$ cat config.mk
export PLATFORM = asap7
export DESIGN_NAME = seg_scan_driver
export DESIGN_NICKNAME = d
export VERILOG_FILES = /design/src/rtl/seg_scan_pkg.sv /design/src/rtl/hex7seg_dec.sv /design/src/rtl/seg_scan_driver.sv
export SDC_FILE = /design/constraint.sdc
export NUM_CORES = 1
export LEC_CHECK = 0
export ABC_AREA = 0
export BUFFER_PORTS_ARGS = -buffer_cell BUFx2_ASAP7_75t_R
export CAP_MARGIN = 20
export CORE_ASPECT_RATIO = 1.25
export CORE_MARGIN = 1
export CORE_UTILIZATION = 59
export CORNER = BC
export CTS_BUF_LIST = BUFx4_ASAP7_75t_R BUFx8_ASAP7_75t_R BUFx16f_ASAP7_75t_R
export DETAILED_ROUTE_END_ITERATION = 12
export PLACE_DENSITY_LB_ADDON = 0.3
export SETUP_SLACK_MARGIN = 20.0
export SLEW_MARGIN = 20
export SYNTH_ARGS = -nofsm -noshare
export SYNTH_HDL_FRONTEND = slang
export SYNTH_HIERARCHICAL = 1
export SYNTH_MINIMUM_KEEP_SIZE = 0
export SYNTH_SLANG_ARGS = --single-unit
$ cat constraint.sdc
# times in ps, capacitances in fF
create_clock -name mclk -period 531 [get_ports mclk]
set_input_delay 106.2 -clock mclk [delete_from_list [all_inputs] [get_ports mclk]]
set_output_delay 106.2 -clock mclk [all_outputs]
set_load 5 [all_outputs]
$ cat src/rtl/seg_scan_pkg.sv
`default_nettype none
// ============================================================================
//  Module      : seg_scan_pkg
//  Description : Shared constants and helpers for the multiplexed 7-segment
//                scan driver: digit count, nibble width, active-low segment
//                table, blank/off codes and one-hot decode functions.
//  Revision    : 1.0 - initial release
// ============================================================================
package seg_scan_pkg;

    localparam int DIGITS = 8;
    localparam int NIB_W  = 4;
    localparam int IDX_W  = 3;

    localparam logic [6:0]        SEG_BLANK = 7'h7F;
    localparam logic [DIGITS-1:0] AN_OFF    = 8'hFF;

    // Active-low segment patterns {g,f,e,d,c,b,a} for hex digits 0..F.
    localparam logic [6:0] HEX7 [16] = '{
        7'h40, 7'h79, 7'h24, 7'h30,
        7'h19, 7'h12, 7'h02, 7'h78,
        7'h00, 7'h10, 7'h08, 7'h03,
        7'h46, 7'h21, 7'h06, 7'h0E
    };

    // True when exactly one bit of s is set.
    function automatic logic is_onehot(input logic [DIGITS-1:0] s);
        return (s != '0) && ((s & (s - DIGITS'(1))) == '0);
    endfunction

    // Returns {valid, idx}; idx is the highest set bit, meaningful only when
    // valid is set.
    function automatic logic [IDX_W:0] onehot_idx(input logic [DIGITS-1:0] s);
        logic [IDX_W-1:0] idx;
        idx = '0;
        for (int i = 0; i < DIGITS; i++) begin
            if (s[i]) begin
                idx = IDX_W'(i);
            end
        end
        return {is_onehot(s), idx};
    endfunction

endpackage
`default_nettype wire

$ cat src/rtl/hex7seg_dec.sv
`default_nettype none
// ============================================================================
//  Module      : hex7seg_dec
//  Description : Combinational hex nibble to active-low 7-segment decoder.
//  Ports       : i_nib   - 4-bit hex value
//                o_seg_n - segments {g,f,e,d,c,b,a}, active-low
//  Revision    : 1.0 - initial release
// ============================================================================
module hex7seg_dec
    import seg_scan_pkg::*;
(
    input  logic [NIB_W-1:0] i_nib,
    output logic [6:0]       o_seg_n
);

    assign o_seg_n = HEX7[i_nib];

endmodule
`default_nettype wire

$ cat src/rtl/seg_scan_driver.sv
`default_nettype none
// ============================================================================
//  Module      : seg_scan_driver
//  Description : Drives an 8-digit multiplexed common-anode 7-segment display
//                from a one-hot digit select. A 32-bit display word is loaded
//                through a valid/ready handshake into a pending buffer and
//                promoted to the displayed word only at frame boundaries, so
//                one scan never mixes two words. Non-one-hot selects blank the
//                display and raise a sticky error flag.
//  Ports       : mclk       - system clock
//                rst        - asynchronous active-low reset
//                sel        - one-hot digit select (bit i = digit i)
//                wr_data    - new display word, digit i = bits [4i+3:4i]
//                wr_valid   - wr_data valid
//                wr_ready   - pending buffer empty
//                lz_cfg     - leading-zero suppression enable value
//                lz_we      - load lz_cfg
//                err_clr    - clear sel_err
//                an_n       - anode enables, active-low
//                seg_n      - segments {g,f,e,d,c,b,a}, active-low
//                frame_done - one-cycle pulse at each frame boundary
//                sel_err    - sticky: sel was seen not one-hot
//  Revision    : 1.0 - initial release
// ============================================================================
module seg_scan_driver #(
    parameter int DIGITS     = 8,      // only 8 is supported
    parameter bit LZ_DEFAULT = 1'b1
)(
    input  logic                  mclk,
    input  logic                  rst,
    input  logic [DIGITS-1:0]     sel,
    input  logic [4*DIGITS-1:0]   wr_data,
    input  logic                  wr_valid,
    output logic                  wr_ready,
    input  logic                  lz_cfg,
    input  logic                  lz_we,
    input  logic                  err_clr,
    output logic [DIGITS-1:0]     an_n,
    output logic [6:0]            seg_n,
    output logic                  frame_done,
    output logic                  sel_err
);

    import seg_scan_pkg::*;

    // ------------------------------------------------------------------------
    // Registers
    // ------------------------------------------------------------------------
    logic [DIGITS-1:0]       r_prev_sel;
    logic [NIB_W*DIGITS-1:0] r_disp;
    logic [NIB_W*DIGITS-1:0] r_pend;
    logic                    r_pend_full;
    logic                    r_lz_en;

    // ------------------------------------------------------------------------
    // Combinational
    // ------------------------------------------------------------------------
    logic [IDX_W:0]          w_sel_dec;
    logic                    w_sel_valid;
    logic [IDX_W-1:0]        w_sel_idx;
    logic                    w_prev_valid;
    logic                    w_boundary;
    logic                    w_swap;
    logic                    w_accept;
    logic [NIB_W*DIGITS-1:0] w_disp_eff;
    logic [NIB_W-1:0]        w_nib;
    logic [6:0]              w_hex_seg;
    logic [DIGITS-1:0]       w_upper_zero;
    logic [DIGITS-1:0]       w_blank;
    logic [DIGITS-1:0]       w_an_next;
    logic [6:0]              w_seg_next;
    logic                    w_err_next;

    assign w_sel_dec    = onehot_idx(sel);
    assign w_sel_valid  = w_sel_dec[IDX_W];
    assign w_sel_idx    = w_sel_dec[IDX_W-1:0];
    assign w_prev_valid = is_onehot(r_prev_sel);

    // A frame starts on entry to digit 0 from any other valid digit, so both
    // scan directions are covered and recovery from a bad select is not.
    assign w_boundary = (sel == DIGITS'(1)) && (r_prev_sel != DIGITS'(1))
                        && w_prev_valid;

    // Swap and accept are mutually exclusive: accept needs an empty buffer,
    // swap needs a full one. A word accepted on a boundary therefore waits
    // for the following boundary.
    assign w_swap   = w_boundary && r_pend_full;
    assign w_accept = wr_valid && !r_pend_full;
    assign wr_ready = ~r_pend_full;

    // Digit 0 of the boundary cycle already shows the incoming word.
    assign w_disp_eff = w_swap ? r_pend : r_disp;
    assign w_nib      = w_disp_eff[w_sel_idx*NIB_W +: NIB_W];

    hex7seg_dec u_hex (
        .i_nib   (w_nib),
        .o_seg_n (w_hex_seg)
    );

    // w_upper_zero[i]: nibbles i..DIGITS-1 of the shown word are all zero.
    generate
        for (genvar gi = 0; gi < DIGITS; gi++) begin : g_upper_zero
            assign w_upper_zero[gi] =
                ~|w_disp_eff[NIB_W*DIGITS-1:gi*NIB_W];
        end
    endgenerate

    // Digit 0 always shows, even for an all-zero word.
    assign w_blank = r_lz_en ? (w_upper_zero & ~DIGITS'(1)) : '0;

    always_comb begin
        w_an_next  = AN_OFF;
        w_seg_next = SEG_BLANK;
        if (w_sel_valid) begin
            w_an_next = ~(DIGITS'(1) << w_sel_idx);
            if (!w_blank[w_sel_idx]) begin
                w_seg_next = w_hex_seg;
            end
        end
    end

    // A new error overrides a simultaneous clear.
    assign w_err_next = !w_sel_valid || (sel_err && !err_clr);

    // ------------------------------------------------------------------------
    // State
    // ------------------------------------------------------------------------
    always_ff @(posedge mclk or negedge rst) begin
        if (!rst) begin
            r_prev_sel  <= '0;
            r_disp      <= '0;
            r_pend      <= '0;
            r_pend_full <= 1'b0;
            r_lz_en     <= LZ_DEFAULT;
            an_n        <= AN_OFF;
            seg_n       <= SEG_BLANK;
            frame_done  <= 1'b0;
            sel_err     <= 1'b0;
        end else begin
            r_prev_sel <= sel;
            an_n       <= w_an_next;
            seg_n      <= w_seg_next;
            frame_done <= w_boundary;
            sel_err    <= w_err_next;
            if (lz_we) begin
                r_lz_en <= lz_cfg;
            end
            if (w_swap) begin
                r_disp      <= r_pend;
                r_pend_full <= 1'b0;
            end
            if (w_accept) begin
                r_pend      <= wr_data;
                r_pend_full <= 1'b1;
            end
        end
    end

endmodule
`default_nettype wire

==> impl_metrics.tcl, run 1 <==
set metrics [dict create \
    average_wire_length_per_cell_after_detail_routing_um 1.832 \
    r2r_setup_slack_ps 136 \
    cts_setup_buffers 0 \
    start_util 0.6117 \
    worst_ep_arrival_time_ps 476 \
    clkTransAtPathRegs_ps 21 \
    post_synth_instance_area_um2 67.49 \
    max_slew_margin 0.4067 \
    area_contributors_post_synth "DFFASRHQNx1, AO21x1, NOR2x1, AOI21x1, AND3x1" \
    io_buffer_count 63 \
    tightest_slew_ps 189.9 \
    dominantRegCellSynth "DFFASRHQNx1" \
    grt_use_m2 0.2087 \
    p_per_area_mw_per_mm2 6101 \
    die_ht_um 13.96 \
    crit-reg2reg-launch "r_prev_sel[1]" \
    placement.setup.worst_slack_ps 60.06 \
    antenna_cells_inserted 0 \
    reg2reg_depth 13 \
    hold_end "r_disp[2]" \
    final_antenna_net_count 0 \
    syn2layout_area_growth_pct 15.94 \
    synthesis.area_per_instance_um2 0.1517 \
    cts_sinks 91 \
    ctsLongestPathBuffers 2 \
    totalNegativeSetupSlack_ps 0 \
    cts-hold-fix-buffers 0 \
    routing_usage_on_m3 0.2055 \
    firstDrtPassIters 4 \
    m2_length_um 418 \
    seq_total_area_yosys 0.5111 \
    yosys.area.top_type "DFFASRHQNx1" \
    vdd_ir_drop_max_uv 2717 \
    detail_route.iter0.violations 121 \
    placement_stage_cell_area_um2 76.68 \
    outcome "complete, no violations" \
    cts_buffers 9 \
    synth_most_common_cell "DFFASRHQNx1" \
    globalRoute.totalOverflow 0 \
    global_route.usage.total 0.09645 \
    total_die_area_um2 161.4 \
    postLayoutSetupSlackWorst_ps 99.13 \
    worstHoldPathType "flop to flop" \
    cts.repair.resized 0 \
    grt_setup_unrepaired "false" \
    row_count 43 \
    busiest_layer "M2" \
    critical_path_maximum_fanout 25 \
    post-route-cell-area_um2 78.25 \
    core_um2 110.3 \
    maxCapViolCount 0 \
    synthArstFlopShare 1.000 \
    synth_top_area_frac 0.5111 \
    yosys_cell_types 38 \
    timing.rr.end "seg_n[0]" \
    m3_wirelength_um 653 \
    leakagePower_nw 40.32 \
    finalNetCount 634 \
    grt_first_pass_wirelength_um 2036 \
    worstHoldStart "r_disp[2]" \
    crit_end_element "flop" \
    timing.final.crit_period_ps 431.9 \
    ys_ff_latch 91 \
    avgViaCountPerCell 6.855 \
    postLayoutCoreUtil 0.7092 \
    synth-warning-count 33 \
    grt_start_max_net_pins 50 \
    hold_viol 0 \
    dp_cells 663 \
    synth_common_cells "DFFASRHQNx1, AO21x1, NOR2x1" \
    htree_num_levels 3 \
    min_path_cells 1 \
    timing.critical_path.required_ps 575 \
    floorplan.die.width_um 11.57 \
    drt_drc_violations_left 0 \
    design_power_total_mw 0.4774 \
    worst_hold_slack_ps 37.84 \
    post-dp-hpwl_um 939.1 \
    fillers 605 \
    drv_slew 0 \
    synthCells 445 \
    m4RoutedLength_um 126 \
    worst_case_clock_skew_ps 3.481 \
    setup.worst_path.class "input port to flop" \
    routed_wl_um 1242 \
    maxClockFrequency_mhz 2315 \
    finish.cell_count_without_fillers 678 \
    setup_viol 0 \
    clk-insertion-delay-late_ps 49 \
    routabilityCongestion 0.6124 \
    routed-via-count 4648 \
    ios 64 \
    root_buffer "BUFx4" \
    share_of_final_layout_standard_cells_stronger_than_drive_strength_1 0.2568 \
    layout_worst_path_cycle_share 0.8133 \
    first_global_vias 4384 \
    cts_tree "built" \
    critical_path.startpoint_type "input port" \
    gr-usage-m4 0.02318 \
]
-- state kept, by name, indices dropped and copies added (netlist names) --
name	count
an_n	8
frame_done	1
r_disp	32
r_lz_en	1
r_pend	32
r_pend_full	1
r_prev_sel	8
seg_n	7
sel_err	1
-- kinds of logic (layout without fill, tap and decap cells) --
kind of cell / after synthesis / after routing / share of synthesized area
and+or+nand+nor: 143 / 143 / 0.1936
AOI/OAI and AO/OA: 139 / 139 / 0.2223
DFF: 91 / 91 / 0.5111
buffers and inverters: 66 / 123 / 0.06178
adders and majority gates: 3 / 3 / 0.005833
xor gates and xnor gates: 2 / 2 / 0.004753
other: 1 / 91 / 0.0006481
-- worst max-delay path, stage by stage --
cell,delay (ps)
BUFx2,21
OR5x1,37
OR5x1,39
OR4x1,29
OR2x2,48
AND2x2,33
AOI211x1,11
OA21x2,20
OA22x2,28
INVx1,14
AND2x2,19
AO32x1,22
AO21x2,18
AO21x2,17
-- final cells by class --
cell class                 instances  area [um^2]  area share
sequential                        91        34.50      0.4408
clock inverter                     4       0.3062    0.003913
timing repair buffer              67        5.001     0.06391
tap                               86        2.508     0.03205
clock buffer                      11        1.268     0.01621
inverter                          41        1.910     0.02441
tie                               91        3.980     0.05087
multi-input combinational        287        28.78      0.3678
-- cell usage in the layout (no fill, tap or decap), types with 10 or more instances in the layout --
master       instances
AND2x2              15
AND3x1              33
AND4x1              11
AO21x1              55
AO221x1             10
AOI21x1             27
BUFx2               63
DFFASRHQNx1         91
INVx1               37
NAND2x1             13
NOR2x1              43
OA21x2              19
TIEHIx1             91
-- per-layer routing --
| metal | share of wire | vias up |
|---|---|---|
| M2 | 0.34 | 2556 |
| M1 | - | 1730 |
| M6 | 0 | 0 |
| M4 | 0.10 | 40 |
| M3 | 0.53 | 322 |
| M7 | 0 | - |
| M5 | 0.035 | 0 |
-- where the power goes --
group	total (mW)	switching, mW	internal [mW]
sequential	0.247	0.0123	0.235
combinational	0.0828	0.0445	0.0383
clock	0.148	0.0863	0.0614
total	0.477	0.143	0.334
-- worst max path at each step --
stage | depth (start not counted) | slack (ps) | startpoint | end
after global routing | 14 | 94 | sel[7] | seg_n[0]
final | 14 | 99 | sel[7] | seg_n[0]
after global placement | 14 | 63 | sel[7] | seg_n[0]
after floorplan | 17 | 103 | sel[7] | seg_n[0]
after detailed placement | 14 | 60 | sel[7] | seg_n[0]
after CTS | 14 | 109 | sel[7] | seg_n[0]
Power figures use the tool's default switching activity.
==> run 2: changes to the inputs <==
--- a/config.mk
+++ b/config.mk
@@ -5,12 +5,12 @@
 export SDC_FILE = /design/constraint.sdc
 export NUM_CORES = 1
 export LEC_CHECK = 0
-export ABC_AREA = 0
+export ABC_AREA = 1
 export BUFFER_PORTS_ARGS = -buffer_cell BUFx2_ASAP7_75t_R
 export CAP_MARGIN = 20
 export CORE_ASPECT_RATIO = 1.25
 export CORE_MARGIN = 1
-export CORE_UTILIZATION = 59
+export CORE_UTILIZATION = 54
 export CORNER = BC
 export CTS_BUF_LIST = BUFx4_ASAP7_75t_R BUFx8_ASAP7_75t_R BUFx16f_ASAP7_75t_R
 export DETAILED_ROUTE_END_ITERATION = 12
==> constraint.sdc (replaced) <==
# times in ps, capacitances in fF
create_clock -name mclk -period 365 [get_ports mclk]
set_input_delay 73 -clock mclk [delete_from_list [all_inputs] [get_ports mclk]]
set_output_delay 73 -clock mclk [all_outputs]
set_load 5 [all_outputs]
==> impl_metrics.tcl, run 2 <==
set metrics [dict create \
    ctsLongestPathBuffers 2 \
    htree_num_levels 3 \
    synth_most_common_cell "NOR2x1" \
    grt_start_max_net_pins 68 \
    maxClockFrequency_mhz 2942 \
    p_switching_mw 0.2945 \
    synth-warning-count 33 \
    setup.worst_path.class "flop to flop" \
    m2_length_um 467 \
    switching_portion_of_total_power 0.3367 \
    io_buffer_count 63 \
    cell_internal_pwr_mw 0.5802 \
    layout_worst_path_cycle_share 0.9314 \
    detail_route.iter0.violations 97 \
    critical_path.startpoint_type "flop" \
    routing_usage_on_m3 0.2011 \
    die_ht_um 15.24 \
    avgViaCountPerCell 6.099 \
    pwr-share-clk 0.220 \
    synthCells 526 \
    dominantRegCellSynth "DFFASRHQNx1" \
    synth_top_area_frac 0.4554 \
    cts-hold-fix-buffers 0 \
    worst_ep_arrival_time_ps 374 \
    yosys_cell_types 38 \
    crit_end_element "flop" \
    routed_wl_um 1392 \
    vdd_ir_drop_max_uv 3445 \
    synthArstFlopShare 1.000 \
    clkTransAtPathRegs_ps 19 \
    cts_sinks 91 \
    cts_tree "built" \
    row_count 48 \
    routed-via-count 5105 \
    firstDrtPassIters 3 \
    grt_setup_unrepaired "true" \
    drt_drc_violations_left 0 \
    ios 64 \
    final_antenna_net_count 0 \
    grt_first_pass_wirelength_um 2278 \
    critical_path_maximum_fanout 8 \
    layout.cells.most_common_list "NOR2x1, DFFASRHQNx1, TIEHIx1" \
    share_of_final_layout_standard_cells_stronger_than_drive_strength_1 0.3252 \
    worstHoldPathType "input port to flop" \
    seq_total_area_yosys 0.4554 \
    average_wire_length_per_cell_after_detail_routing_um 1.663 \
    max_slew_margin 0.5747 \
    ys_ff_latch 91 \
    cts_buffers 9 \
    antenna_cells_inserted 0 \
    global_route.usage.total 0.09073 \
    post_synth_instance_area_um2 75.74 \
    leakagePower_nw 51.15 \
    floorplan.die.width_um 12.59 \
    m4RoutedLength_um 106 \
    combPwrFrac 0.281 \
    fillers 718 \
    total_die_area_um2 191.9 \
    p_per_area_mw_per_mm2 9306 \
    post-dp-hpwl_um 1084 \
    synthesis.area_per_instance_um2 0.1440 \
    layout.cells.most_common "NOR2x1" \
    power.share.sequential 0.499 \
    tightest_slew_ps 136.1 \
    m3_wirelength_um 768 \
    setup_viol 0 \
    yosys.area.top_type "DFFASRHQNx1" \
    reg_top3 "r_disp: 32 flops, r_pend: 32 flops" \
    routabilityCongestion 0.5837 \
    busiest_layer "M3" \
    core_um2 136.5 \
    area_contributors_post_synth "DFFASRHQNx1, NOR2x1, NOR2x2, AO21x1, OAI21x1" \
    gr-usage-m4 0.02550 \
    synth_common_cells "NOR2x1, DFFASRHQNx1, INVx1" \
    globalRoute.totalOverflow 0 \
    syn2layout_area_growth_pct 24.10 \
    grt_use_m2 0.1853 \
    maxCapViolCount 0 \
    start_util 0.5550 \
    hold_viol 0 \
    timing.critical_path.required_ps 399 \
    worst_case_clock_skew_ps 3.987 \
    design_power_total_mw 0.8747 \
    finalNetCount 785 \
    worst_hold_slack_ps 24.13 \
    root_buffer "BUFx4" \
    timing.final.crit_period_ps 340.0 \
    first_global_vias 4856 \
    totalNegativeSetupSlack_ps 0 \
    outcome "complete, no violations" \
    clk-insertion-delay-late_ps 49 \
    drv_slew 0 \
]
## run 2: cell count changes after synthesis, moves of 13 or more
cell and delta:
NOR2x1 +57, AO21x1 -13, NAND2x1 +18, AND3x1 -21, NOR2x2 +25, OAI21x1 +25
INVx1 +34
## run 2: kinds of logic after synthesis
family	count (synthesis)	synth area share
xor+xnor	1	0.002117
compound gates	132	0.1888
simple gates	204	0.2743
flops	91	0.4554
buf+inv	96	0.07700
other cells	1	0.0005775
fa+ha+maj	1	0.001732
## run 2: worst paths after layout
path / to / depth (start not counted) / slack (ps) / start
worst max-delay path: seg_n[1] / 18 / 25 / r_prev_sel[3]
worst min-delay path: r_prev_sel[1] / 1 / 24 / sel[1]
worst max register to register: seg_n[1] / 18 / 25 / r_prev_sel[3]
worst min register to register: r_disp[3] / 1 / 38 / r_disp[3]
max in group asynchronous: r_pend[10] / 2 / 235 / rst
min in group asynchronous: r_pend[31] / 1 / 36 / rst
## run 2: power groups by stage
stage / logic [mW] / clock network [mW] / registers (mW)
2_1_floorplan: 0.189 / 0 / 0.440
3_3_place_gp: 0.228 / 0 / 0.445
3_5_place_dp: 0.232 / 0 / 0.445
4_1_cts: 0.236 / 0.195 / 0.437
5_1_grt: 0.258 / 0.204 / 0.439
6_report: 0.246 / 0.193 / 0.436
## run 2: final cells by class
class / instances / area [um^2] / share of cell area
Multi-Input combinational cell: 339 / 36.39 / 0.3872
Sequential cell: 91 / 34.50 / 0.3670
Timing Repair Buffer: 131 / 11.47 / 0.1221
Tie cell: 91 / 3.980 / 0.04235
Inverter: 76 / 3.558 / 0.03785
Tap cell: 96 / 2.799 / 0.02978
Clock buffer: 10 / 1.094 / 0.01163
Clock inverter: 3 / 0.2041 / 0.002172
## run 2: per-layer routing
layer,share of wire,up-vias
M2,0.34,2808
M7,0,-
M1,-,1998
M6,0,0
M5,0.034,0
M4,0.076,40
M3,0.55,259
## run 2: what timing repair did
action / CTS / global route
endpoints found under the setup margin: 7 / 7
hold endpoints to repair: 0 / 0
pin swaps: 2 / 22
gates cloned: 1 / 1
setup buffers: 4 / 21
gates resized for setup: 4 / 16
## run 2: metrics by stage
step           instance area [um^2]  utilization  setup WS, ps  std cells
2_1_floorplan                 79.87            -         21.06        616
4_1_cts                       90.94       0.6663         20.97        815
3_5_place_dp                  88.97       0.6519        -3.780        797
6_report                      94.00       0.6888         25.04        837
3_3_place_gp                  88.97       0.6519        -1.101        797
5_1_grt                       94.00       0.6888         12.37        837
## run 2: worst max-delay path, cell delays in order (launching register included)
cell,delay (ps)
DFFASRHQNx1,53
NAND2x2,16
BUFx3,15
OAI21x1,10
NAND2x1,13
NOR2x1,13
NAND2x2,21
BUFx4f,22
OA21x2,20
OAI21x1,9
OA211x2,28
NOR2x1,13
NOR2x2,15
BUFx3,20
NOR2x1,10
NAND2x1,8
OAI22x1,11
NOR2x1,13
OAI21x1,7
==> run 3: changes to the inputs <==
--- a/config.mk
+++ b/config.mk
@@ -14,7 +14,8 @@
 export CORNER = BC
 export CTS_BUF_LIST = BUFx4_ASAP7_75t_R BUFx8_ASAP7_75t_R BUFx16f_ASAP7_75t_R
 export DETAILED_ROUTE_END_ITERATION = 12
-export PLACE_DENSITY_LB_ADDON = 0.3
+export HOLD_SLACK_MARGIN = 6.0
+export PLACE_DENSITY = 0.79
 export SETUP_SLACK_MARGIN = 20.0
 export SLEW_MARGIN = 20
 export SYNTH_ARGS = -nofsm -noshare
==> impl_metrics.tcl, run 3 (synthesis gave the netlist of run 2 again) <==
set metrics [dict create \
    hold_end "r_prev_sel[1]" \
    critical_path_maximum_fanout 8 \
    final_antenna_net_count 0 \
    grt_first_pass_wirelength_um 2315 \
    cts_buffers 9 \
    ios 64 \
    dp_cells 799 \
    drt_drc_violations_left 0 \
    timing.final.crit_period_ps 340.9 \
    total_die_area_um2 191.9 \
    htree_num_levels 3 \
    timing.critical_path.required_ps 400 \
    timing.rr.end "seg_n[0]" \
    postLayoutSetupSlackWorst_ps 24.15 \
    routed_wl_um 1430 \
    clk-insertion-delay-late_ps 49 \
    first_global_vias 4930 \
    globalRoute.totalOverflow 0 \
    avgViaCountPerCell 6.124 \
    row_count 48 \
    layout.cells.most_common_list "NOR2x1, DFFASRHQNx1, TIEHIx1" \
    outcome "complete, no violations" \
    core_um2 136.5 \
    leakagePower_nw 50.37 \
    root_buffer "BUFx4" \
    layout_worst_path_cycle_share 0.9338 \
    vdd_ir_drop_max_uv 3212 \
    hold_viol 0 \
    drv_slew 0 \
    worst_case_clock_skew_ps 3.716 \
    worst_hold_slack_ps 24.59 \
    worst_ep_arrival_time_ps 375 \
    maxClockFrequency_mhz 2934 \
    placement.setup.worst_slack_ps -2.520 \
    share_of_final_layout_standard_cells_stronger_than_drive_strength_1 0.3181 \
    slowest_stage_delay_cp_ps 56 \
    global_route.usage.total 0.09196 \
    finalNetCount 783 \
    antenna_cells_inserted 0 \
    placement_stage_cell_area_um2 89.14 \
    ctsLongestPathBuffers 2 \
    cts_tree "built" \
    tightest_slew_ps 108.9 \
    finish.cell_count_without_fillers 838 \
    io_buffer_count 63 \
    r2r_setup_slack_ps 24 \
    setup.worst_path.class "flop to flop" \
    post-route-cell-area_um2 93.28 \
    crit_chain "NAND2x2, OAI21x1, NAND2x1, NOR2x1, NAND2x2, BUFx6f, OA21x2, NOR2x2, NAND2x1, AO21x1, AND3x1, NOR2x2, BUFx3, OAI21x1, NAND3x1, NAND2x1, NOR2x1, OAI21x1" \
    setup_viol 0 \
    start_util 0.5550 \
    multiInputGateArea_um2 35.87 \
    cts_sinks 91 \
    worstHoldPathType "input port to flop" \
    reg_top3 "r_disp: 32 flops, r_pend: 32 flops" \
    critical_path.slowest_cell "DFFASRHQNx1" \
    storage_cell_area_um2 34.50 \
    layout.cells.most_common "NOR2x1" \
    reg2reg_depth 18 \
    maxCapViolCount 0 \
    max_slew_margin 0.6595 \
    critical_path.startpoint_type "flop" \
    die_ht_um 15.24 \
    crit_end_element "flop" \
    clkTransAtPathRegs_ps 19 \
    routed-via-count 5132 \
    floorplan.die.width_um 12.59 \
    detail_route.iter0.violations 77 \
    grt_setup_unrepaired "true" \
    average_wire_length_per_cell_after_detail_routing_um 1.706 \
    min_path_cells 1 \
    post-dp-hpwl_um 1065 \
    worstHoldStart "sel[1]" \
    routabilityCongestion 0.5883 \
    p_per_area_mw_per_mm2 9479 \
    crit-reg2reg-launch "r_prev_sel[1]" \
    grt_start_max_net_pins 69 \
    syn2layout_area_growth_pct 23.16 \
    fillers 721 \
    firstDrtPassIters 3 \
]
[run 3: changes by cell type in the layout (fill, tap and decap cells not counted), moves of 2 or more]
cell / change
BUFx6f: -3
BUFx4f: -2
NOR3x2: -3
BUFx3: +3
NOR3x1: +3
INVx2: +2
[run 3: repair_timing]
item	4_1_cts	5_1_grt
pin swaps	3	18
gates resized for setup	3	7
setup endpoints to repair	7	7
hold endpoints to repair	0	0
cloned	2	1
setup buffers	8	12
hold buffers	0	0
[run 3: area by class of cell]
cell class / count / area share
tie: 91 / 0.04267
timing repair buffer: 129 / 0.1186
clock inverter: 5 / 0.003595
multi-input combinational: 339 / 0.3845
sequential: 91 / 0.3698
tap: 96 / 0.03001
inverter: 76 / 0.03798
clock buffer: 11 / 0.01282
[run 3: how the worst max path moves through the flow]
stage                        from        to  slack [ps]  cells past startpoint
floorplan                  sel[6]  seg_n[0]          21                     18
global placement           sel[3]  seg_n[6]         0.6                     19
detailed placement         sel[3]  seg_n[6]          -3                     19
CTS                 r_prev_sel[1]  seg_n[1]          20                     18
global route        r_prev_sel[1]  seg_n[0]          11                     20
finish              r_prev_sel[1]  seg_n[0]          24                     18
[run 3: through the flow]
stage	setup TNS (ps)	util	power [mW]
3_3_place_gp	0	0.6532	0.6707
6_report	0	0.6835	0.8843
5_1_grt	0	0.6835	0.9110
3_5_place_dp	-5.720	0.6532	0.6743
2_1_floorplan	0	-	0.6297
4_1_cts	0	0.6729	0.8803
[run 3: critical path, delay by kind of cell (launching register included)]
kind            cells  cell delay (ps)
buf+inv             2               38
simple gates       11              166
compound gates      5               63
flops               1               56
[run 3: report_power, final]
group | switching [mW] | leakage, nW | internal [mW]
clock network | 0.127 | 1.13 | 0.0835
logic | 0.128 | 38.2 | 0.111
registers | 0.0430 | 11.0 | 0.392
total | 0.297 | 50.4 | 0.587
[run 3: layer usage]
layer | GRT usage | routed length (um) | vias to the layer above
M1 | - | - | 2000
M2 | 0.1921 | 483 | 2788
M3 | 0.2002 | 767 | 289
M4 | 0.01795 | 115 | 55
M5 | 0.03795 | 64 | 0
M6 | 0 | 0 | 0
M7 | 0 | 0 | -
